### src/rtl/redmule_pkg.sv
// Shared constants and types for the RedMulE configuration master.
// No logic; pure declarations.
// Not applicable: no handshakes live here.
package redmule_pkg;

    // Default number of job registers programmed per job.
    localparam int unsigned REDMULE_REGS = 12;

    // Control-slave register offsets, relative to the accelerator base address.
    localparam logic [31:0] REDMULE_TRIGGER    = 32'h0000_0000;
    localparam logic [31:0] REDMULE_ACQUIRE    = 32'h0000_0004;
    localparam logic [31:0] REDMULE_STATUS     = 32'h0000_000C;
    localparam logic [31:0] REDMULE_SOFT_CLEAR = 32'h0000_0014;
    localparam logic [31:0] REDMULE_REG_BASE   = 32'h0000_0040;

    // Idle cycles between a refused acquire and the next attempt.
    localparam int unsigned REDMULE_BACKOFF_CYCLES = 8;

    typedef enum logic [2:0] {
        CFG_IDLE,
        CFG_ACQ_REQ,
        CFG_ACQ_RESP,
        CFG_BACKOFF,
        CFG_PROG,
        CFG_TRIG,
        CFG_WAIT_EVT,
        CFG_DONE
    } cfg_state_e;

    // Offset of job register idx from the base address.
    function automatic logic [31:0] redmule_job_reg_offset(input logic [31:0] idx);
        return REDMULE_REG_BASE + (idx << 2);
    endfunction

endpackage

### src/rtl/redmule_cfg_master_if.sv
// hwpe_ctrl periph bus: request channel plus id-tagged response channel.
// No logic; wiring only.
// Request held until gnt; responses are unconditionally accepted by the master.
interface redmule_cfg_master_if #(
    parameter int unsigned AddrWidth = 32,
    parameter int unsigned ID_WIDTH  = 8
);
    logic                 req;
    logic                 gnt;
    logic [AddrWidth-1:0] add;
    logic                 wen;
    logic [3:0]           be;
    logic [31:0]          data;
    logic [ID_WIDTH-1:0]  id;
    logic                 r_valid;
    logic [31:0]          r_data;
    logic [ID_WIDTH-1:0]  r_id;

    modport master (
        output req, add, wen, be, data, id,
        input  gnt, r_valid, r_data, r_id
    );

    modport slave (
        input  req, add, wen, be, data, id,
        output gnt, r_valid, r_data, r_id
    );
endinterface

### src/rtl/redmule_periph_txn.sv
// Single-outstanding periph transaction engine with id tagging.
// Request visible the cycle start_i rises; writes finish on gnt, reads on matching r_valid.
// Holds req/add/wen/data/id stable until gnt; ignores start_i while a read is outstanding.
module redmule_periph_txn
    import redmule_pkg::*;
#(
    parameter int unsigned AddrWidth = 32,
    parameter int unsigned ID_WIDTH  = 8
) (
    input  logic                 clk_i,
    input  logic                 rst_ni,
    input  logic                 clear_i,
    input  logic                 start_i,
    input  logic [AddrWidth-1:0] add_i,
    input  logic                 wen_i,
    input  logic [31:0]          data_i,
    output logic                 gnt_o,
    output logic                 txn_done_o,
    output logic [31:0]          rdata_o,
    redmule_cfg_master_if.master periph
);

    logic                 req_q;
    logic                 pend_q;
    logic                 wen_q;
    logic [AddrWidth-1:0] add_q;
    logic [31:0]          data_q;
    logic [ID_WIDTH-1:0]  id_q;
    logic [ID_WIDTH-1:0]  id_cnt_q;
    logic                 issue;
    logic                 rsp_match;

    // A new transaction starts only with nothing in flight; clear kills it immediately.
    assign issue     = start_i & ~req_q & ~pend_q & ~clear_i;
    assign rsp_match = pend_q & periph.r_valid & (periph.r_id == id_q);

    // The issue cycle presents the inputs directly; later stall cycles replay the latched copy.
    assign periph.req  = (req_q & ~clear_i) | issue;
    assign periph.add  = issue ? add_i     : add_q;
    assign periph.wen  = issue ? wen_i     : wen_q;
    assign periph.data = issue ? data_i    : data_q;
    assign periph.id   = issue ? id_cnt_q  : id_q;
    assign periph.be   = 4'hF;

    assign gnt_o      = periph.req & periph.gnt;
    assign txn_done_o = (gnt_o & ~periph.wen) | rsp_match;
    assign rdata_o    = periph.r_data;

    // Latch the request on issue, track grant and the outstanding read.
    always_ff @(posedge clk_i or negedge rst_ni) begin
        if (!rst_ni) begin
            req_q    <= 1'b0;
            pend_q   <= 1'b0;
            wen_q    <= 1'b1;
            add_q    <= '0;
            data_q   <= '0;
            id_q     <= '0;
            id_cnt_q <= '0;
        end else if (clear_i) begin
            req_q    <= 1'b0;
            pend_q   <= 1'b0;
            wen_q    <= 1'b1;
            add_q    <= '0;
            data_q   <= '0;
            id_q     <= '0;
            id_cnt_q <= '0;
        end else begin
            if (issue) begin
                add_q    <= add_i;
                wen_q    <= wen_i;
                data_q   <= data_i;
                id_q     <= id_cnt_q;
                id_cnt_q <= id_cnt_q + ID_WIDTH'(1);
            end
            if (gnt_o) begin
                req_q  <= 1'b0;
                pend_q <= periph.wen;
            end else if (issue) begin
                req_q <= 1'b1;
            end
            if (rsp_match) begin
                pend_q <= 1'b0;
            end
        end
    end

endmodule

### src/rtl/redmule_cfg_master.sv
// Acquires a RedMulE job context, programs the job registers, triggers and waits for end-of-job.
// One request per cycle at best; acquire refusals back off for a fixed idle window.
// job_ready_o only in IDLE; periph stalls via gnt are absorbed without losing data.
module redmule_cfg_master
    import redmule_pkg::*;
#(
    parameter int unsigned N_REGS    = REDMULE_REGS,
    parameter int unsigned ID_WIDTH  = 8,
    parameter int unsigned AddrWidth = 32,
    parameter logic [31:0] BASE_ADDR = 32'h0000_0000,
    parameter int unsigned MAX_RETRY = 16
) (
    input  logic                   clk_i,
    input  logic                   rst_ni,
    input  logic                   clear_i,
    input  logic                   job_valid_i,
    output logic                   job_ready_o,
    input  logic [N_REGS-1:0][31:0] job_regs_i,
    redmule_cfg_master_if.master   periph,
    input  logic                   evt_i,
    output logic                   busy_o,
    output logic                   done_o,
    output logic                   error_o,
    output logic [7:0]             job_id_o
);

    localparam int unsigned IdxW   = (N_REGS > 1) ? $clog2(N_REGS) : 1;
    localparam int unsigned RetryW = $clog2(MAX_RETRY + 1);
    localparam int unsigned BoW    = $clog2(REDMULE_BACKOFF_CYCLES);

    cfg_state_e              state_q, state_d;
    logic [N_REGS-1:0][31:0] job_regs_q;
    logic [IdxW-1:0]         idx_q;
    logic [RetryW-1:0]       retry_q;
    logic [BoW-1:0]          backoff_q;
    logic                    error_q;
    logic [7:0]              job_id_q;
    logic                    evt_q;

    logic                    txn_start;
    logic [AddrWidth-1:0]    txn_add;
    logic                    txn_wen;
    logic [31:0]             txn_data;
    logic                    txn_gnt;
    logic                    txn_done;
    logic [31:0]             txn_rdata;

    logic                    job_accept;
    logic                    acq_ok;
    logic                    acq_fail;
    logic                    retry_last;
    logic                    prog_step;
    logic                    evt_capture;

    // Only the busy flag and the context id carry meaning in an acquire response.
    logic                    unused_rdata_bits;
    assign unused_rdata_bits = ^txn_rdata[30:8];

    assign retry_last = (retry_q == RetryW'(MAX_RETRY - 1));

    redmule_periph_txn #(
        .AddrWidth (AddrWidth),
        .ID_WIDTH  (ID_WIDTH)
    ) i_txn (
        .clk_i      (clk_i),
        .rst_ni     (rst_ni),
        .clear_i    (clear_i),
        .start_i    (txn_start),
        .add_i      (txn_add),
        .wen_i      (txn_wen),
        .data_i     (txn_data),
        .gnt_o      (txn_gnt),
        .txn_done_o (txn_done),
        .rdata_o    (txn_rdata),
        .periph     (periph)
    );

    // State register.
    always_ff @(posedge clk_i or negedge rst_ni) begin
        if (!rst_ni) begin
            state_q <= CFG_IDLE;
        end else if (clear_i) begin
            state_q <= CFG_IDLE;
        end else begin
            state_q <= state_d;
        end
    end

    // Next state, transaction request and datapath strobes.
    always_comb begin
        state_d     = state_q;
        txn_start   = 1'b0;
        txn_wen     = 1'b1;
        txn_add     = '0;
        txn_data    = '0;
        job_accept  = 1'b0;
        acq_ok      = 1'b0;
        acq_fail    = 1'b0;
        prog_step   = 1'b0;
        evt_capture = 1'b0;
        case (state_q)
            CFG_IDLE: begin
                if (job_valid_i) begin
                    job_accept = 1'b1;
                    state_d    = CFG_ACQ_REQ;
                end
            end
            CFG_ACQ_REQ: begin
                txn_start = 1'b1;
                txn_wen   = 1'b1;
                txn_add   = AddrWidth'(BASE_ADDR + REDMULE_ACQUIRE);
                if (txn_gnt) begin
                    state_d = CFG_ACQ_RESP;
                end
            end
            CFG_ACQ_RESP: begin
                if (txn_done) begin
                    if (!txn_rdata[31]) begin
                        acq_ok  = 1'b1;
                        state_d = CFG_PROG;
                    end else begin
                        acq_fail = 1'b1;
                        state_d  = retry_last ? CFG_IDLE : CFG_BACKOFF;
                    end
                end
            end
            CFG_BACKOFF: begin
                if (backoff_q == BoW'(REDMULE_BACKOFF_CYCLES - 1)) begin
                    state_d = CFG_ACQ_REQ;
                end
            end
            CFG_PROG: begin
                txn_start = 1'b1;
                txn_wen   = 1'b0;
                txn_add   = AddrWidth'(BASE_ADDR + redmule_job_reg_offset(32'(idx_q)));
                txn_data  = job_regs_q[idx_q];
                if (txn_done) begin
                    prog_step = 1'b1;
                    if (idx_q == IdxW'(N_REGS - 1)) begin
                        state_d = CFG_TRIG;
                    end
                end
            end
            CFG_TRIG: begin
                txn_start = 1'b1;
                txn_wen   = 1'b0;
                txn_add   = AddrWidth'(BASE_ADDR + REDMULE_TRIGGER);
                txn_data  = '0;
                if (txn_done) begin
                    evt_capture = evt_i;
                    state_d     = CFG_WAIT_EVT;
                end
            end
            CFG_WAIT_EVT: begin
                if (evt_i || evt_q) begin
                    state_d = CFG_DONE;
                end
            end
            CFG_DONE: begin
                state_d = CFG_IDLE;
            end
            default: begin
                state_d = CFG_IDLE;
            end
        endcase
    end

    // Job data, register index, retry/backoff counters, sticky error and early-event capture.
    always_ff @(posedge clk_i or negedge rst_ni) begin
        if (!rst_ni) begin
            job_regs_q <= '0;
            idx_q      <= '0;
            retry_q    <= '0;
            backoff_q  <= '0;
            error_q    <= 1'b0;
            job_id_q   <= '0;
            evt_q      <= 1'b0;
        end else if (clear_i) begin
            job_regs_q <= '0;
            idx_q      <= '0;
            retry_q    <= '0;
            backoff_q  <= '0;
            error_q    <= 1'b0;
            job_id_q   <= '0;
            evt_q      <= 1'b0;
        end else begin
            if (job_accept) begin
                job_regs_q <= job_regs_i;
                retry_q    <= '0;
                error_q    <= 1'b0;
            end
            if (acq_ok) begin
                job_id_q <= txn_rdata[7:0];
                idx_q    <= '0;
            end
            if (acq_fail) begin
                retry_q <= retry_q + RetryW'(1);
                if (retry_last) begin
                    error_q <= 1'b1;
                end
            end
            if (state_q == CFG_BACKOFF) begin
                backoff_q <= backoff_q + BoW'(1);
            end else begin
                backoff_q <= '0;
            end
            if (prog_step) begin
                idx_q <= idx_q + IdxW'(1);
            end
            if (evt_capture) begin
                evt_q <= 1'b1;
            end else if (state_q == CFG_WAIT_EVT) begin
                evt_q <= 1'b0;
            end
        end
    end

    assign job_ready_o = (state_q == CFG_IDLE);
    assign busy_o      = (state_q != CFG_IDLE);
    assign done_o      = (state_q == CFG_DONE);
    assign error_o     = error_q;
    assign job_id_o    = job_id_q;

endmodule

### src/flat_wrapper.sv
// flat-port wrapper written by rule: the top's interface ports become plain ports
module redmule_cfg_master_flat import redmule_pkg::*;
#(
    parameter int unsigned N_REGS    = REDMULE_REGS,
    parameter int unsigned ID_WIDTH  = 8,
    parameter int unsigned AddrWidth = 32,
    parameter logic [31:0] BASE_ADDR = 32'h0000_0000,
    parameter int unsigned MAX_RETRY = 16
)
  (clk_i, rst_ni, clear_i, job_valid_i, job_ready_o, job_regs_i, evt_i, busy_o, done_o, error_o, job_id_o, periph_req, periph_add, periph_wen, periph_be, periph_data, periph_id, periph_gnt, periph_r_valid, periph_r_data, periph_r_id);
  redmule_cfg_master_if #(.AddrWidth(AddrWidth), .ID_WIDTH(ID_WIDTH)) periph_i ();
  input  logic clk_i;
  input  logic rst_ni;
  input  logic clear_i;
  input  logic job_valid_i;
  output logic job_ready_o;
  input  logic [N_REGS-1:0][31:0] job_regs_i;
  input  logic evt_i;
  output logic busy_o;
  output logic done_o;
  output logic error_o;
  output logic [7:0] job_id_o;
  output wire logic [$bits(periph_i.req)-1:0] periph_req;
  output wire logic [$bits(periph_i.add)-1:0] periph_add;
  output wire logic [$bits(periph_i.wen)-1:0] periph_wen;
  output wire logic [$bits(periph_i.be)-1:0] periph_be;
  output wire logic [$bits(periph_i.data)-1:0] periph_data;
  output wire logic [$bits(periph_i.id)-1:0] periph_id;
  input wire logic [$bits(periph_i.gnt)-1:0] periph_gnt;
  input wire logic [$bits(periph_i.r_valid)-1:0] periph_r_valid;
  input wire logic [$bits(periph_i.r_data)-1:0] periph_r_data;
  input wire logic [$bits(periph_i.r_id)-1:0] periph_r_id;
  assign periph_req = periph_i.req;
  assign periph_add = periph_i.add;
  assign periph_wen = periph_i.wen;
  assign periph_be = periph_i.be;
  assign periph_data = periph_i.data;
  assign periph_id = periph_i.id;
  assign periph_i.gnt = periph_gnt;
  assign periph_i.r_valid = periph_r_valid;
  assign periph_i.r_data = periph_r_data;
  assign periph_i.r_id = periph_r_id;
  redmule_cfg_master #(.N_REGS(N_REGS), .ID_WIDTH(ID_WIDTH), .AddrWidth(AddrWidth), .BASE_ADDR(BASE_ADDR), .MAX_RETRY(MAX_RETRY)) u_core (.clk_i(clk_i), .rst_ni(rst_ni), .clear_i(clear_i), .job_valid_i(job_valid_i), .job_ready_o(job_ready_o), .job_regs_i(job_regs_i), .periph(periph_i), .evt_i(evt_i), .busy_o(busy_o), .done_o(done_o), .error_o(error_o), .job_id_o(job_id_o));
endmodule
### config.mk
export PLATFORM = ihp-sg13g2
export DESIGN_NAME = redmule_cfg_master_flat
export DESIGN_NICKNAME = d
export VERILOG_FILES = /design/src/rtl/redmule_pkg.sv /design/src/rtl/redmule_cfg_master_if.sv /design/src/rtl/redmule_periph_txn.sv /design/src/rtl/redmule_cfg_master.sv /design/src/flat_wrapper.sv
export SDC_FILE = /design/constraint.sdc
export NUM_CORES = 1
export LEC_CHECK = 0
export BUFFER_PORTS_ARGS = -buffer_cell sg13g2_buf_4
export CAP_MARGIN = 20
export CORE_MARGIN = 22
export CORE_UTILIZATION = 30
export DETAILED_ROUTE_END_ITERATION = 12
export GPL_TIMING_DRIVEN = 1
export PLACE_DENSITY = 0.51
export SLEW_MARGIN = 20
export SYNTH_ARGS = -nofsm -noshare
export SYNTH_HDL_FRONTEND = slang
export SYNTH_SLANG_ARGS = --single-unit
export TNS_END_PERCENT = 10
### constraint.sdc
create_clock -name clk_i -period 3.1 [get_ports clk_i]
set_input_delay 0.155 -clock clk_i [delete_from_list [all_inputs] [get_ports clk_i]]
set_output_delay 0.155 -clock clk_i [all_outputs]
set_load 0.01 [all_outputs]
### ihp-sg13g2_excerpts/config.mk
# Excerpt of ihp-sg13g2/config.mk
# A value set with ?= is a default, which the design's own settings replace.
export DONT_USE_CELLS += \
sg13g2_lgcp_1 \
sg13g2_sighold \
sg13g2_slgcp_1 \
sg13g2_dfrbp_2
export IO_PLACER_V ?= Metal2
export IO_PLACER_H ?= Metal3
export MIN_ROUTING_LAYER    ?= Metal2
export MAX_ROUTING_LAYER    ?= Metal5
### ihp-sg13g2_excerpts/tech.lef
# Excerpt of ihp-sg13g2/lef/sg13g2_tech.lef
LAYER Metal1
  TYPE ROUTING ;
  DIRECTION HORIZONTAL ;
  PITCH 0.42 ;
  WIDTH 0.16 ;
END Metal1
LAYER Metal2
  TYPE ROUTING ;
  DIRECTION VERTICAL ;
  PITCH 0.48 ;
  WIDTH 0.20 ;
END Metal2
LAYER Metal3
  TYPE ROUTING ;
  DIRECTION HORIZONTAL ;
  PITCH 0.42 ;
  WIDTH 0.20 ;
END Metal3
LAYER Metal4
  TYPE ROUTING ;
  DIRECTION VERTICAL ;
  PITCH 0.48 ;
  WIDTH 0.20 ;
END Metal4
LAYER Metal5
  TYPE ROUTING ;
  DIRECTION HORIZONTAL ;
  PITCH 0.42 ;
  WIDTH 0.20 ;
END Metal5
# Excerpt of ihp-sg13g2/lef/sg13g2_stdcell.lef
SITE CoreSite
  CLASS CORE ;
  SIZE 0.48 BY 3.78 ;
END CoreSite
### ihp-sg13g2_excerpts/setRC.tcl
# Excerpt of ihp-sg13g2/setRC.tcl
# kohm/um and pF/um, for estimates until the routed wires are extracted.
set_layer_rc -layer Metal2 -resistance 2.53519E-03 -capacitance 1.69121E-04
set_layer_rc -layer Metal3 -resistance 1.54329E-03 -capacitance 1.82832E-04
set_layer_rc -layer Metal4 -resistance 6.31424E-04 -capacitance 1.66454E-04
set_layer_rc -layer Metal5 -resistance 6.84051E-04 -capacitance 8.57431E-05
set_wire_rc -signal -resistance 2.07259E-03 -capacitance 1.73072E-04
set_wire_rc -clock -resistance 2.48603E-03 -capacitance 1.44812E-04
### ihp-sg13g2_excerpts/cells.lib
/* An excerpt, not the whole library; the values are those that the flow read. It holds, for a
   selection of cell families, the type with the most instances after synthesis (run 1). Some cells
   of the worst setup path after layout (run 1) are included. Delay tables are given for some arcs
   of that path, cut to the rows and columns near its slews and loads. Further tables are examples,
   with their first few index points only. Everything else is left out. */
/* ihp-sg13g2/lib/sg13g2_stdcell_typ_1p20V_25C.lib */
library (sg13g2_stdcell_typ_1p20V_25C) {
  delay_model : table_lookup;
  capacitive_load_unit (1,pf);
  leakage_power_unit : "1pW";
  time_unit : "1ns";
  voltage_unit : "1V";
  nom_temperature : 25;
  nom_voltage : 1.2;
  operating_conditions (sg13g2_stdcell_typ_1p20V_25C) {
    process : 1;
    temperature : 25;
    voltage : 1.2;
  }
  lu_table_template (TIMING_DELAY_7x7ds1) {
    variable_1 : input_net_transition;
    variable_2 : total_output_net_capacitance;
  }
  power_lut_template (passive_POWER_7x1ds1) {
    variable_1 : input_transition_time;
  }
  cell (sg13g2_a21oi_1) {
    area : 9.072;
    cell_leakage_power : 114.477;
    pin (Y) {
      direction : "output";
      function : "!((A1*A2)+B1)";
    }
    pin (A1) {
      direction : "input";
      capacitance : 0.00301392;
    }
    pin (A2) {
      direction : "input";
      capacitance : 0.00304949;
    }
    pin (B1) {
      direction : "input";
      capacitance : 0.00287829;
    }
  }
  cell (sg13g2_buf_1) {
    area : 7.2576;
    cell_leakage_power : 110.317;
    pin (X) {
      direction : "output";
      function : "A";
      timing () {
        related_pin : "A";
        timing_sense : positive_unate;
        timing_type : combinational;
        cell_rise (TIMING_DELAY_7x7ds1) {
          index_1 ("0.0186, 0.0966");
          index_2 ("0.0234, 0.039, 0.0648");
          values ( \
            "0.115315, 0.158891, 0.230819", \
            "0.149228, 0.192875, 0.26469" \
          );
        }
        cell_fall (TIMING_DELAY_7x7ds1) {
          index_1 ("0.0186, 0.0966, 0.174");
          index_2 ("0.0234, 0.039, 0.0648, 0.108");
          values ( \
            "0.107891, 0.142774, 0.200168, 0.296146", \
            "0.142136, 0.177085, 0.234525, 0.330515", \
            "0.163464, 0.198522, 0.256115, 0.352066" \
          );
        }
      }
    }
    pin (A) {
      direction : "input";
      capacitance : 0.00226339;
    }
  }
  cell (sg13g2_dfrbpq_1) {
    area : 48.9888;
    cell_leakage_power : 510.516;
    pin (Q) {
      direction : "output";
      function : "IQ";
      timing () {
        related_pin : "CLK";
        timing_sense : non_unate;
        timing_type : rising_edge;
        cell_rise (TIMING_DELAY_7x7ds1) {
          index_1 ("0.0186, 0.0966");
          index_2 ("0.001, 0.0234");
          values ( \
            "0.156312, 0.221556", \
            "0.193883, 0.259702" \
          );
        }
      }
    }
    pin (CLK) {
      direction : "input";
      capacitance : 0.00276968;
      internal_power () {
        rise_power (passive_POWER_7x1ds1) {
          index_1 ("0.0186, 0.0966");
          values ( \
            "0.0110468, 0.0106605" \
          );
        }
      }
    }
    pin (D) {
      direction : "input";
      capacitance : 0.00141962;
    }
    pin (RESET_B) {
      direction : "input";
      capacitance : 0.00508666;
    }
    ff (IQ,IQN) {
      clear : "RESET_B'";
      clocked_on : "CLK";
      next_state : "D";
    }
  }
  cell (sg13g2_nand2_1) {
    area : 7.2576;
    cell_leakage_power : 81.2456;
    pin (Y) {
      direction : "output";
      function : "!(A*B)";
    }
    pin (A) {
      direction : "input";
      capacitance : 0.00288593;
    }
    pin (B) {
      direction : "input";
      capacitance : 0.00297812;
    }
  }
  cell (sg13g2_nand2_2) {
    area : 10.8864;
    pin (Y) {
      direction : "output";
      function : "!(A*B)";
      timing () {
        related_pin : "A";
        timing_sense : negative_unate;
        timing_type : combinational;
        cell_fall (TIMING_DELAY_7x7ds1) {
          index_1 ("0.0186, 0.0966, 0.174");
          index_2 ("0.001, 0.0468");
          values ( \
            "0.027759, 0.128487", \
            "0.0486642, 0.169885", \
            "0.0604594, 0.205843" \
          );
        }
      }
      timing () {
        related_pin : "B";
        timing_sense : negative_unate;
        timing_type : combinational;
        cell_fall (TIMING_DELAY_7x7ds1) {
          index_1 ("0.174, 0.3294");
          index_2 ("0.001, 0.0468");
          values ( \
            "0.0707263, 0.201703", \
            "0.0874377, 0.253501" \
          );
        }
      }
    }
    pin (A) {
      direction : "input";
      capacitance : 0.00559162;
    }
    pin (B) {
      direction : "input";
      capacitance : 0.00571313;
    }
  }
  cell (sg13g2_nor2_2) {
    area : 10.8864;
    pin (Y) {
      direction : "output";
      function : "!(A+B)";
      timing () {
        related_pin : "B";
        timing_sense : negative_unate;
        timing_type : combinational;
        cell_rise (TIMING_DELAY_7x7ds1) {
          index_1 ("0.0186, 0.0966");
          index_2 ("0.039, 0.0648");
          values ( \
            "0.144975, 0.219761", \
            "0.179925, 0.255235" \
          );
        }
      }
    }
    pin (A) {
      direction : "input";
      capacitance : 0.00580332;
    }
    pin (B) {
      direction : "input";
      capacitance : 0.00560432;
    }
  }
  cell (sg13g2_o21ai_1) {
    area : 9.072;
    pin (Y) {
      direction : "output";
      function : "!((A1+A2)*B1)";
      timing () {
        related_pin : "A1";
        timing_sense : negative_unate;
        timing_type : combinational;
        cell_rise (TIMING_DELAY_7x7ds1) {
          index_1 ("0.0186, 0.0966, 0.174");
          index_2 ("0.001, 0.0234");
          values ( \
            "0.0668415, 0.223627", \
            "0.0953483, 0.256032", \
            "0.113884, 0.283765" \
          );
        }
      }
    }
    pin (A1) {
      direction : "input";
      capacitance : 0.00337155;
    }
    pin (A2) {
      direction : "input";
      capacitance : 0.0033406;
    }
    pin (B1) {
      direction : "input";
      capacitance : 0.00320963;
    }
  }
}
Word level (Yosys, flattened, before mapping)
Cells that the tools add are included.
W data, S select, Z words.

cells by class
  add/subtract/negate cells = 5
  order comparisons = 1
  equal/unequal tests = 19
  mux-type cells = 65
  bitwise gates (word level) = 14
  reductions and logical operators = 14

operators by type and width
  cell                   number
  $mux W384              2
  $mux W32               6
  $bmux W32 S4           1
  $pmux W32 S2           1
  $mux W8                6
  $mux W3                12
  $mux W1                29
  $pmux W3 S8            1
  $reduce_bool A3 Y1     6
  $eq A3 B3 Y1 const B   5
  $mux W5                3
  $ne A3 B3 Y1 const B   5
  $mux W4                3
  $ne A3 B2 Y1 const B   3
  $add A7 B6 Y8 const A  1
  $add A8 B1 Y8 const B  1
  $and A1 B1 Y1          8
  $eq A8 B8 Y1           1
  $reduce_and A8 Y1      1
  $eq A3 B2 Y1 const B   2
  $reduce_bool A2 Y1     3
  $add A5 B1 Y5 const B  1
  $eq A5 B4 Y1 const B   1
  $lt A4 B5 Y1 const B   1
  other kinds (11)       15

word-level totals
  register bits after elaboration = 492
  input port bits = 431
  output and inout port bits = 90
  logic and storage cells = 144

Depth between registers and ports, before layout
Gate-level depths: netlist (run 1).

  depth after elaboration = 15
  depth in mapped cells = 10
  mapped depth without buffers = 6

Modules after synthesis
Synthesis (run 1) repeated with hierarchy kept, for this count alone.

second synthesis, totals
  cells, all modules = 2636
  area, all modules = 51129.3 um2

modules (own cells, without submodules)
  module              instances  cells an instance  area each (um2)  seq. area each (um2)
  redmule_cfg_master  1          2133               42723.3          20036.4
  redmule_periph_txn  1          503                8406.1           4066.1

Least setup slack after synthesis (run 1)
Ideal clock, no wire load.

  kind = register -> register
  from = register u_core.idx_q[2]
  to = register u_core.i_txn.data_q[2]
  setup time = 0.117 ns
  data arrival time = 1.116 ns
  data required time = 2.983 ns
  slack = 1.867 ns
  stages on the path, launching flop included = 8
  buffers on the path = 3
  period minus slack after synthesis = 1.233 ns
  cells stage by stage = dfrbpq_1 buf_4 buf_4 buf_4 mux4_1 a21oi_1 o21ai_1 and2_1

on the way
  cells in the longest elaborated chain, start to end = 5

RTL lines
  item                            RTL line                   text
  from (decl)                     redmule_cfg_master.sv:33   logic [IdxW-1:0] idx_q;
  from (signal assigned)          redmule_cfg_master.sv:208  idx_q <= idx_q + IdxW'(1);
  $bmux W32 S4                    redmule_cfg_master.sv:136  txn_data = job_regs_q[idx_q];
  $mux W32 (implied by the code)  redmule_cfg_master.sv:136
  $mux W32                        redmule_cfg_master.sv:101  case (state_q)
  $mux W32                        redmule_periph_txn.sv:68   if (issue) begin
  via periph_data[2]              flat_wrapper.sv:27         output wire logic [$bits(periph_i.data)-1:0] periph_data;
  $mux W32                        redmule_periph_txn.sv:59   end else if (clear_i) begin
  to (signal assigned)            redmule_periph_txn.sv:71   data_q <= data_i;
  to (decl)                       redmule_periph_txn.sv:27   logic [31:0] data_q;

The timed path passes the listed nets, and every way through them passes these cells. The select of a mux whose other input is x is not followed.
A chain may end at the register's enable or synchronous reset.

Worst setup path after layout (run 1)
  from = register u_core.state_q[2]
  to = output periph_data[12]

on the way
  cells in the longest elaborated chain, start to end = 7
  elaborated cells on any way between the ends = 10
  those cells by class = 3 x eq/ne; 3 x mux; 3 x bitwise; 1 x reduce/logical

RTL lines
  item                                                 RTL line                   text
  from (decl)                                          redmule_cfg_master.sv:31   cfg_state_e state_q, state_d;
  from (signal assigned)                               redmule_cfg_master.sv:85   state_q <= state_d;
  $eq A3 B1 Y1 / $eq A3 B3 Y1 (equally long branches)  redmule_cfg_master.sv:101
  $reduce_or A3 Y1 (no source line)                    --
  $mux W1                                              redmule_cfg_master.sv:101
  $and A1 B1 Y1 (3 in series)                          redmule_periph_txn.sv:34   assign issue = start_i & ~req_q & ~pend_q & ~clear_i;
  $mux W32 *                                           --
  to (decl)                                            flat_wrapper.sv:27

Every way passes the cells marked *; elsewhere a longest branch is shown, timed or not.

Use of the excerpt's cells after synthesis (run 1)
cells by type
  cell type         number  area (um2)
  nand2_1           796     5777.0
  dfrbpq_1          492     24102.5
  a21oi_1           447     4055.2
  buf_1             103     747.5
  o21ai_1           45      408.2
  nand2_2           2       21.8
  nor2_2            2       21.8
  other types (28)  528     8052.6
  all cells         2415    43186.7

Cell delays on the worst setup path of the routed design (run 1)
Loads are pin plus wire capacitance. Wire resistance can move a delay away from a plain table lookup.

launch
  kind = register -> output
  clock arrival at the launching flip-flop = 0.3700 ns

arc by arc
  cell type  arc       transitions   input wire delay (ns)  slew at the input (ns)  load (pF)  arc delay (ns)  output arrival (ns)
  dfrbpq_1   CLK -> Q  rise -> rise  0.0000                 0.0278                  0.0216     0.2205          0.5904
  buf_1      A -> X    rise -> rise  0.0004                 0.0946                  0.0416     0.1987          0.7895
  nor2b_2    B_N -> Y  rise -> rise  0.0006                 0.1745                  0.0162     0.1869          0.9770
  nand2_2    A -> Y    rise -> fall  0.0003                 0.0996                  0.0255     0.1143          1.0916
  nor2_2     B -> Y    fall -> rise  0.0003                 0.0964                  0.0488     0.2078          1.2996
  nand2_2    B -> Y    rise -> fall  0.0010                 0.2147                  0.0277     0.1564          1.4570
  buf_2      A -> X    fall -> fall  0.0002                 0.1148                  0.0421     0.1590          1.6163
  buf_1      A -> X    fall -> fall  0.0012                 0.0784                  0.0431     0.1771          1.7946
  buf_1      A -> X    fall -> fall  0.0018                 0.1384                  0.0260     0.1593          1.9557
  o21ai_1    A1 -> Y   fall -> rise  0.0003                 0.0874                  0.0232     0.2504          2.2065
  buf_4      A -> X    rise -> rise  0.0006                 0.2555                  0.0136     0.1762          2.3833

at the end point
  data arrival time = 2.3835 ns
  data required time = 2.9450 ns
  slack = 0.5615 ns

==> results of run 1 <==
## cells in the final DEF, fill, tap and decap left out
| cell | count |
|---|---|
| tiehi | 4 |
| or2_1 | 6 |
| nor2b_1 | 35 |
| nor3_2 | 2 |
| nor3_1 | 2 |
| dfrbpq_1 | 492 |
| nor2b_2 | 1 |
| nand3_1 | 10 |
| buf_4 | 496 |
| a21oi_2 | 2 |
| buf_16 | 81 |
| and2_1 | 102 |
| nand2b_2 | 1 |
| inv_1 | 21 |
| nor4_1 | 2 |
| o21ai_1 | 45 |
| buf_2 | 23 |
| nor2_1 | 31 |
| a21oi_1 | 447 |
| inv_4 | 1 |
| mux4_1 | 96 |
| and3_1 | 1 |
| a221oi_1 | 1 |
| nand4_1 | 6 |
| nand2_2 | 3 |
| nand2_1 | 795 |
| mux2_1 | 7 |
| xor2_1 | 5 |
| nand2b_1 | 18 |
| a21o_1 | 9 |
| nor2_2 | 2 |
| dlygate4sd3_1 | 396 |
| a22oi_1 | 39 |
| buf_1 | 338 |
| nor4_2 | 2 |
| or3_1 | 2 |
| xnor2_1 | 13 |
## registers in the layout, summed over array words and instances (netlist names)
register,flops
u_core.job_regs_q,384
u_core.i_txn.add_q,32
u_core.i_txn.data_q,32
u_core.i_txn.id_cnt_q,8
u_core.i_txn.id_q,8
u_core.job_id_o,8
u_core.retry_q,5
u_core.idx_q,4
u_core.backoff_q,3
u_core.state_q,3
u_core.error_o,1
u_core.evt_q,1
u_core.i_txn.pend_q,1
u_core.i_txn.req_q,1
u_core.i_txn.wen_q,1
## cell type report
type / instances / area (um^2) / area share
clock buffer: 81 / 3670 / 0.0600
clock inverter: 1 / 10.9 / 0.000178
inverter: 21 / 114 / 0.00187
multi-input combinational: 1685 / 16900 / 0.277
sequential: 492 / 24100 / 0.394
tie: 4 / 29.0 / 0.000474
timing repair buffer: 1253 / 16300 / 0.267
## cell families after synthesis
logic type             Yosys count  share of synthesized area
AO/OA/AOI/OAI                  543                      0.117
XOR/XNOR                        18                    0.00605
buffers and inverters          237                     0.0498
flip-flops                     492                      0.558
multiplexers                   103                     0.0876
other                            1                   0.000168
AND/OR/NAND/NOR               1021                      0.181
## worst min-delay path by stage
stage                                         endpoint                startpoint  cells past startpoint  slack, ns
finish              u_core.job_regs_q[351]$_DFFE_PN0P_           job_regs_i[351]                      3       0.09
global route        u_core.job_regs_q[351]$_DFFE_PN0P_           job_regs_i[351]                      3       0.02
CTS                 u_core.job_regs_q[223]$_DFFE_PN0P_           job_regs_i[223]                      3     0.0006
detailed placement            u_core.error_o$_DFF_PN0_  u_core.error_o$_DFF_PN0_                      2       0.28
global placement              u_core.error_o$_DFF_PN0_  u_core.error_o$_DFF_PN0_                      2       0.28
floorplan                u_core.backoff_q[0]$_DFF_PN0_                    rst_ni                      0       0.25
## power groups by stage
stage / combinational [mW] / clock [mW] / sequential, mW
CTS: 1.83 / 5.85 / 9.27
floorplan: 0.749 / 0 / 9.29
detailed placement: 1.51 / 0 / 9.34
global placement: 1.49 / 0 / 9.32
finish: 1.82 / 5.80 / 9.27
global route: 2.01 / 6.13 / 9.29
## through the flow
stage / cell area (um^2) / utilization
after CTS: 61100 / 0.426
after global routing: 61200 / 0.427
final: 61200 / 0.427
after global placement: 51000 / 0.356
after floorplan: 43200 / -
after detailed placement: 51000 / 0.356
## layer usage
metal | part of all wire | GRT usage | wire [um] | up-vias
Metal1 | - | - | - | 10853
Metal3 | 0.44 | 0.151 | 58200 | 282
Metal2 | 0.54 | 0.233 | 70500 | 10201
Metal4 | 0.016 | 0.00186 | 2140 | 0
Metal5 | 0 | 0 | 0 | -
## critical path, cell delays in order (launching register included)
cell and delay [ns]:
dfrbpq_1 0.22, buf_1 0.20, nor2b_2 0.19, nand2_2 0.11, nor2_2 0.21, nand2_2 0.16
buf_2 0.16, buf_1 0.18, buf_1 0.16, o21ai_1 0.25, buf_4 0.18
## repair_timing
item,CTS,global route
endpoints found under the setup margin,0,2
resized for setup,0,2
hold endpoints to repair,393,18
hold buffers,390,6
==> impl_metrics.ini, run 1 <==
[outcome]
outcome = finished with violations
violations = fanout limit

[grt]
grt_pass1_wl_um = 189000
grt-ovfl-total = 0
antenna_found_initial = 0
grt_pass1_vias = 23060
track_usage = 0.0944
grt_start_max_net_pins = 17

[floorplan]
core_um2 = 143000
nWellTaps = 0
dieArea_um2 = 179000
initial_core_util = 0.301
num_io_pins = 521
die_h_um = 423
fp-row-count = 100
die_w_um = 423

[sta]
rsz0062_at_grt = false
setup_viol = 0
maxSlewViolCount = 0
worst_pin_slew_ns = 0.624
min_period_ns = 2.54
fin_tns_setup_ns = 0
drv_fanout = 1
finalHoldViolCount = 0
fmax_ghz = 0.394
worst_slack_ns = 0.562
clock_skew_ns = 0.0678
hold_slack_ns = 0.0868
maxSlewHeadroom = 0.751
finalCritPeriodShare = 0.819

[pwr]
p_sw_mw = 3.05
vdd_ir_drop_max_mv = 25.8
p_sw_frac = 0.181
p_int_mw = 13.8
power.total_mw = 16.9
power_density_nw_per_um2 = 276
seqPwrFrac = 0.549
power.share.combinational = 0.108
p_leak_nw = 5650
p_clk_frac = 0.343

[yosys]
synth_flop_cell = dfrbpq_1
synth_top_area_frac = 0.558
synthTopCellsByCount = 796 x nand2_1, 492 x dfrbpq_1, 447 x a21oi_1
ys_seq_elements = 492
synth.most_common_cell = nand2_1
synthCells = 2415
synthTopCellsByArea = dfrbpq_1 56%, nand2_1 13%, a21oi_1 9.4%
syn_area_um2 = 43200
ys_seq_area_frac = 0.558
yosysUniqueCellTypes = 35
yosysTopAreaCell = dfrbpq_1
avgSynthCellArea_um2 = 17.9
synth_warnings = 1

[placement]
pre_cts_ws_ns = 0.887
portBuffers = 493
placedCellCount = 3059
place_hpwl_um = 104000
gp_congestion = 0.587

[detailed_routing]
route.detailed.wl_per_inst_um = 37.0
route.detailed.drc = 0
num_vias = 21336
ant_nets = 0
finalWirelength_um = 131000
drt-initial-drc-count = 1107
vias_per_cell = 6.03
firstDrtPassIters = 5

[clock_network]
cts_made_buffers = 79
cts_max_level = 4
cts_tree = done
root_buffer = buf_16
clock-sinks = 492
cts_setup_buffers = 0
cts.reportedPaths.clkPinSlew_ns = 0.03
clock_latency_ns = 0.38
ctsLongestPathBuffers = 3

[critical_path]
worstPathArrival_ns = 2.38
worst-path-max-fanout = 8
rr_worst_depth = 9
r2r_slack_ns = 0.94
timing.rr.end = u_core.job_regs_q[97]$_DFFE_PN0P_
rr_startpoint = u_core.state_q[1]$_DFFE_PN0P_
crit_path_end = periph_data[12]
critPathLaunch = u_core.state_q[2]$_DFFE_PN0P_
cp.required_ns = 2.94
worstSetupPathType = reg2out
cp-end-kind = output port
critPathLaunchType = flip-flop

[final_layout]
antenna_cells = 0
drive_above_1_share = 0.174
fillers = 8348
syn_to_final_growth_pct = 41.7
final_nets = 3967
finalNonFillerCells = 3537

[run]
drv_cap = 0

[hold_path]
worst_hold_path_type = in2reg
(Power assumes the default switching activity.)
==> run 2: changes to the inputs <==
--- a/config.mk
+++ b/config.mk
@@ -5,6 +5,7 @@
 export SDC_FILE = /design/constraint.sdc
 export NUM_CORES = 1
 export LEC_CHECK = 0
+export ABC_AREA = 1
 export BUFFER_PORTS_ARGS = -buffer_cell sg13g2_buf_4
 export CAP_MARGIN = 20
 export CORE_MARGIN = 22
==> constraint.sdc (replaced) <==
create_clock -name clk_i -period 2.35 [get_ports clk_i]
set_input_delay 0.1175 -clock clk_i [delete_from_list [all_inputs] [get_ports clk_i]]
set_output_delay 0.1175 -clock clk_i [all_outputs]
set_load 0.01 [all_outputs]
==> impl_metrics.ini, run 2 <==
[detailed_routing]
ant_nets = 0
drt-initial-drc-count = 1076
firstDrtPassIters = 4
route.detailed.wl_per_inst_um = 34.4
route.detailed.drc = 0
vias_per_cell = 5.75
num_vias = 23311
finalWirelength_um = 139000

[sta]
fin_tns_setup_ns = 0
fmax_ghz = 0.465
finalCritPeriodShare = 0.915
maxSlewViolCount = 0
min_period_ns = 2.15
finalHoldViolCount = 0
rsz0062_at_grt = true
worst_pin_slew_ns = 0.353
clock_skew_ns = 0.00731
hold_slack_ns = 0.0991
drv_fanout = 1
setup_viol = 0
maxSlewHeadroom = 0.859
worst_slack_ns = 0.200

[critical_path]
critPathLaunchType = flip-flop
worstSetupPathType = reg2out
slowest_stage = a21oi_1
cp-end-kind = output port
crit_chain = buf_1, buf_1, buf_1, a21oi_1, o21ai_1, a21oi_1, o21ai_1, nand2_1, buf_4
critPathMaxStageDelay_ns = 0.28
r2r_slack_ns = 0.47
worstPathArrival_ns = 2.03
crit_top_cell = buf_1
critical_path_buf_inv_count = 4
worst-path-max-fanout = 8
cp_top_family = buffers and inverters
cp.required_ns = 2.23

[floorplan]
fp-row-count = 101
die_h_um = 428
core_um2 = 146000
num_io_pins = 521
initial_core_util = 0.302
dieArea_um2 = 183000
die_w_um = 428
nWellTaps = 0

[grt]
grt_start_max_net_pins = 17
antenna_found_initial = 1
grt_pass1_vias = 24814
grt_pass1_wl_um = 198000
grt-ovfl-total = 0
track_usage = 0.0978

[yosys]
yosysTopAreaCell = dfrbpq_1
synthSimpleGateAreaFrac = 0.150
yosysUniqueCellTypes = 29
synthTopCellsByCount = 539 x o21ai_1, 492 x dfrbpq_1, 467 x inv_1
synthTopCellsByArea = dfrbpq_1 55%, o21ai_1 11%, nand3_1 8.2%
synth_warnings = 1
ys_seq_area_frac = 0.545
synthCells = 2884
avgSynthCellArea_um2 = 15.3
synthXorXnorAreaFrac = 0.00329
synth_top_area_frac = 0.545
synth_compound_area_frac = 0.186
synth_flop_cell = dfrbpq_1
synth_comb_area_leader = compound AO/OA/AOI/OAI gates
ys_seq_elements = 492
syn_area_um2 = 44200
synth.most_common_cell = o21ai_1
yosys-mux-area-fraction = 0

[pwr]
p_leak_nw = 5750
vdd_ir_drop_max_mv = 12.4
power.total_mw = 25.8
power_density_nw_per_um2 = 413

[clock_network]
cts.reportedPaths.clkPinSlew_ns = 0.02
cts_setup_buffers = 0
ctsLongestPathBuffers = 3
clock-sinks = 492
cts_max_level = 4
clock_latency_ns = 0.34
root_buffer = buf_16
cts_tree = done
cts_made_buffers = 79

[final_layout]
final_common_cell = o21ai_1
fillers = 8768
antenna_cells = 0
multiInputGateArea_um2 = 15100
final_nets = 4485
finalNonFillerCells = 4055
drive_above_1_share = 0.165
top_regs = u_core.job_regs_q (384), u_core.i_txn.add_q (32), u_core.i_txn.data_q (32)
largest_reg_flops = 384
final_cell_mix = 539 x o21ai_1, 499 x buf_4, 491 x dfrbpq_1, 464 x inv_1, 398 x nand3_1
syn_to_final_growth_pct = 41.4
seq_area_um2 = 24100
fin_area_um2 = 62500
fin_util = 0.427
regMostFlops = u_core.job_regs_q

[placement]
gp_congestion = 0.589
placedCellCount = 3579
place_area_um2 = 52200
portBuffers = 493
place_hpwl_um = 112000
pre_cts_ws_ns = 0.288

[run]
drv_cap = 0

[hold_path]
worst_hold_path_type = in2reg

[outcome]
outcome = finished with violations
violations = fanout limit
## run 2: final timing paths
kind | cells past startpoint | to | from
worst max register to register | 13 | u_core.job_regs_q[227]$_DFFE_PN0P_ | u_core.state_q[0]$_DFFE_PN0P_
min in group asynchronous | 2 | u_core.job_regs_q[152]$_DFFE_PN0P_ | rst_ni
max in group asynchronous | 5 | u_core.idx_q[0]$_DFFE_PN0P_ | rst_ni
worst max-delay path | 9 | periph_data[3] | u_core.idx_q[1]$_DFFE_PN0P_
worst min register to register | 2 | u_core.i_txn.add_q[23]$_DFF_PN0_ | u_core.i_txn.add_q[23]$_DFF_PN0_
worst min-delay path | 4 | u_core.i_txn.pend_q$_DFFE_PN0P_ | periph_gnt
## run 2: what timing repair did
| action | 4_1_cts | 5_1_grt |
|---|---|---|
| pin swaps | 0 | 3 |
| setup endpoints to repair | 21 | 32 |
| resized for setup | 6 | 32 |
| endpoints found under the hold margin | 394 | 0 |
| hold buffers | 394 | 0 |
## run 2: power breakdown
group          total [mW]  internal, mW  switching, mW
Combinational        4.37          1.78           2.59
Clock                7.67          5.01           2.65
Sequential           13.8          13.4          0.376
Total                25.8          20.2           5.62
## run 2: layout make-up
| type | instances | share of cell area |
|---|---|---|
| tie | 4 | 0.000465 |
| multi-input combinational | 1679 | 0.242 |
| inverter | 471 | 0.0412 |
| clock inverter | 1 | 0.000174 |
| clock buffer | 81 | 0.0588 |
| timing repair buffer | 1327 | 0.272 |
| sequential | 492 | 0.386 |
## run 2: kinds of logic after synthesis
family | count (synthesis)
AOI/OAI and AO/OA | 882
xor gates and xnor gates | 10
buffers and inverters | 712
other | 1
DFF | 492
and+or+nand+nor | 787
## run 2: worst reg2reg max path: cells and delay by family (launching register included)
kind	cells	stage delay, ns
buffers and inverters	8	1.00
AOI/OAI and AO/OA	1	0.10
and+or+nand+nor	4	0.43
DFF	1	0.24
## run 2: routing by layer
metal | vias up | wire length [um] | part of all wire | GRT usage
Metal4 | 2 | 2670 | 0.019 | 0.000342
Metal2 | 10685 | 70900 | 0.51 | 0.229
Metal5 | - | 14 | 0.00010 | 0
Metal1 | 12252 | - | - | -
Metal3 | 372 | 65700 | 0.47 | 0.167
==> run 3: changes to the inputs <==
--- a/config.mk
+++ b/config.mk
@@ -13,6 +13,7 @@
 export DETAILED_ROUTE_END_ITERATION = 12
 export GPL_TIMING_DRIVEN = 1
 export PLACE_DENSITY = 0.51
+export SETUP_SLACK_MARGIN = 0.4
 export SLEW_MARGIN = 20
 export SYNTH_ARGS = -nofsm -noshare
 export SYNTH_HDL_FRONTEND = slang
==> impl_metrics.ini, run 3 (synthesis gave the netlist of run 2 again) <==
[placement]
place_hpwl_um = 112000
place_area_um2 = 52200
portBuffers = 493
gp_congestion = 0.589

[final_layout]
drive_above_1_share = 0.195
largest_reg_flops = 384
syn_to_final_growth_pct = 44.4
final_common_cell = o21ai_1
top_regs = u_core.job_regs_q (384), u_core.i_txn.add_q (32), u_core.i_txn.data_q (32)
regMostFlops = u_core.job_regs_q
antenna_cells = 0
multiInputGateArea_um2 = 15400
seq_area_um2 = 24100
final_nets = 4513
fillers = 8720
final_cell_mix = 539 x o21ai_1, 500 x buf_4, 488 x dfrbpq_1, 461 x inv_1, 398 x nand3_1
fin_area_um2 = 63800

[critical_path]
critical_path_buf_inv_count = 13
worstPathArrival_ns = 2.21
cp.required_ns = 2.56
crit_chain = inv_4, buf_16, buf_1, buf_8, a21oi_1, o21ai_1, nand3_1, and3_1, o21ai_1, buf_1, buf_1, buf_1, buf_1, buf_1, buf_1, buf_1, buf_1, buf_1, a21oi_1
worstSetupPathType = reg2reg
critPathLaunchType = flip-flop
worst-path-max-fanout = 8
cp-end-kind = flip-flop
crit_top_cell = buf_1
cp_top_family = buffers and inverters
slowest_stage = dfrbpq_2
critPathMaxStageDelay_ns = 0.26

[sta]
min_period_ns = 2.00
clock_skew_ns = 0.00723
fmax_ghz = 0.501
maxSlewHeadroom = 0.863
finalHoldViolCount = 0
finalCritPeriodShare = 0.850
worst_pin_slew_ns = 0.344
rsz0062_at_grt = true
maxSlewViolCount = 0
drv_fanout = 1
fin_tns_setup_ns = 0
setup_viol = 0

[floorplan]
core_um2 = 146000
initial_core_util = 0.302
dieArea_um2 = 183000
num_io_pins = 521
die_w_um = 428
nWellTaps = 0
die_h_um = 428
fp-row-count = 101

[clock_network]
ctsLongestPathBuffers = 3
cts_made_buffers = 79
clock_latency_ns = 0.34
clock-sinks = 492
cts.reportedPaths.clkPinSlew_ns = 0.03
cts_tree = done
root_buffer = buf_16
cts_max_level = 4

[pwr]
power_density_nw_per_um2 = 406
p_leak_nw = 5690
power.total_mw = 25.9
vdd_ir_drop_max_mv = 8.34

[grt]
grt-ovfl-total = 0
grt_pass1_wl_um = 199000
antenna_found_initial = 1
grt_start_max_net_pins = 17
track_usage = 0.0981
grt_pass1_vias = 24899

[detailed_routing]
finalWirelength_um = 140000
num_vias = 23545
route.detailed.drc = 0
dr_wl_metal4_um = 2620
drt-initial-drc-count = 1161
firstDrtPassIters = 5
ant_nets = 0
metal2Wirelength_um = 71700
vias_per_cell = 5.77
wl_metal3_um = 66000
route.detailed.wl_per_inst_um = 34.4

[outcome]
violations = fanout limit
outcome = finished with violations

[run]
drv_cap = 0

[hold_path]
worst_hold_path_type = in2reg
==> run 3: cell types whose count changed in the layout (fill, tap and decap cells not counted), sizes merged <==
cell  before   now
buf     1014  1042
==> run 3: timing repair <==
action / in CTS / in global routing
hold endpoints to repair: 394 / 0
hold buffers: 394 / 0
gates resized for setup: 145 / 96
endpoints found under the setup margin: 46 / 135
pin swaps: 22 / 36
setup buffers: 15 / 13
==> run 3: where the power goes <==
part | switching [mW] | internal [mW]
Clock | 2.67 | 5.01
Combinational | 2.62 | 1.81
Sequential | 0.376 | 13.4
==> run 3: layout make-up <==
type / count / share of cell area
Clock buffer: 81 / 0.0576
Tie cell: 4 / 0.000455
Clock inverter: 1 / 0.000171
Timing Repair Buffer: 1355 / 0.282
Sequential cell: 492 / 0.378
Multi-Input combinational cell: 1679 / 0.241
Inverter: 471 / 0.0407
==> run 3: final timing paths <==
path	from	endpoint	slack (ns)	depth (start not counted)
worst min register to register	u_core.i_txn.add_q[23]$_DFF_PN0_	u_core.i_txn.add_q[23]$_DFF_PN0_	0.27	2
worst max register to register	u_core.idx_q[2]$_DFFE_PN0P_	u_core.i_txn.data_q[6]$_DFF_PN0_	0.35	19
max in group asynchronous	rst_ni	u_core.idx_q[0]$_DFFE_PN0P_	1.45	5
worst max-delay path	u_core.idx_q[2]$_DFFE_PN0P_	u_core.i_txn.data_q[6]$_DFF_PN0_	0.35	19
min in group asynchronous	rst_ni	u_core.job_regs_q[8]$_DFFE_PN0P_	0.18	2
worst min-delay path	periph_gnt	u_core.i_txn.pend_q$_DFFE_PN0P_	0.1	4
==> run 3: tightest hold or removal path, stage by stage <==
cell,delay (ns)
buf_4,0.06
nor2b_2,0.09
o21ai_1,0.09
nor2_1,0.03
==> run 3: per-layer routing <==
metal,global-route usage,vias up,part of all wire
Metal1,-,12312,-
Metal3,0.167,373,0.47
Metal2,0.231,10856,0.51
Metal4,0.000342,4,0.019
Metal5,0,-,0.00012
==> run 3: metrics by stage <==
stage          setup WS [ns]  hold slack (ns)   util  cells
6_report               0.352           0.0985  0.436   4083
3_3_place_gp           0.351            0.259  0.357   3579
2_1_floorplan           1.05            0.215      -   2887
4_1_cts                0.338          0.00410  0.431   4070
5_1_grt                0.220           0.0197  0.436   4083
3_5_place_dp           0.288            0.263  0.357   3579
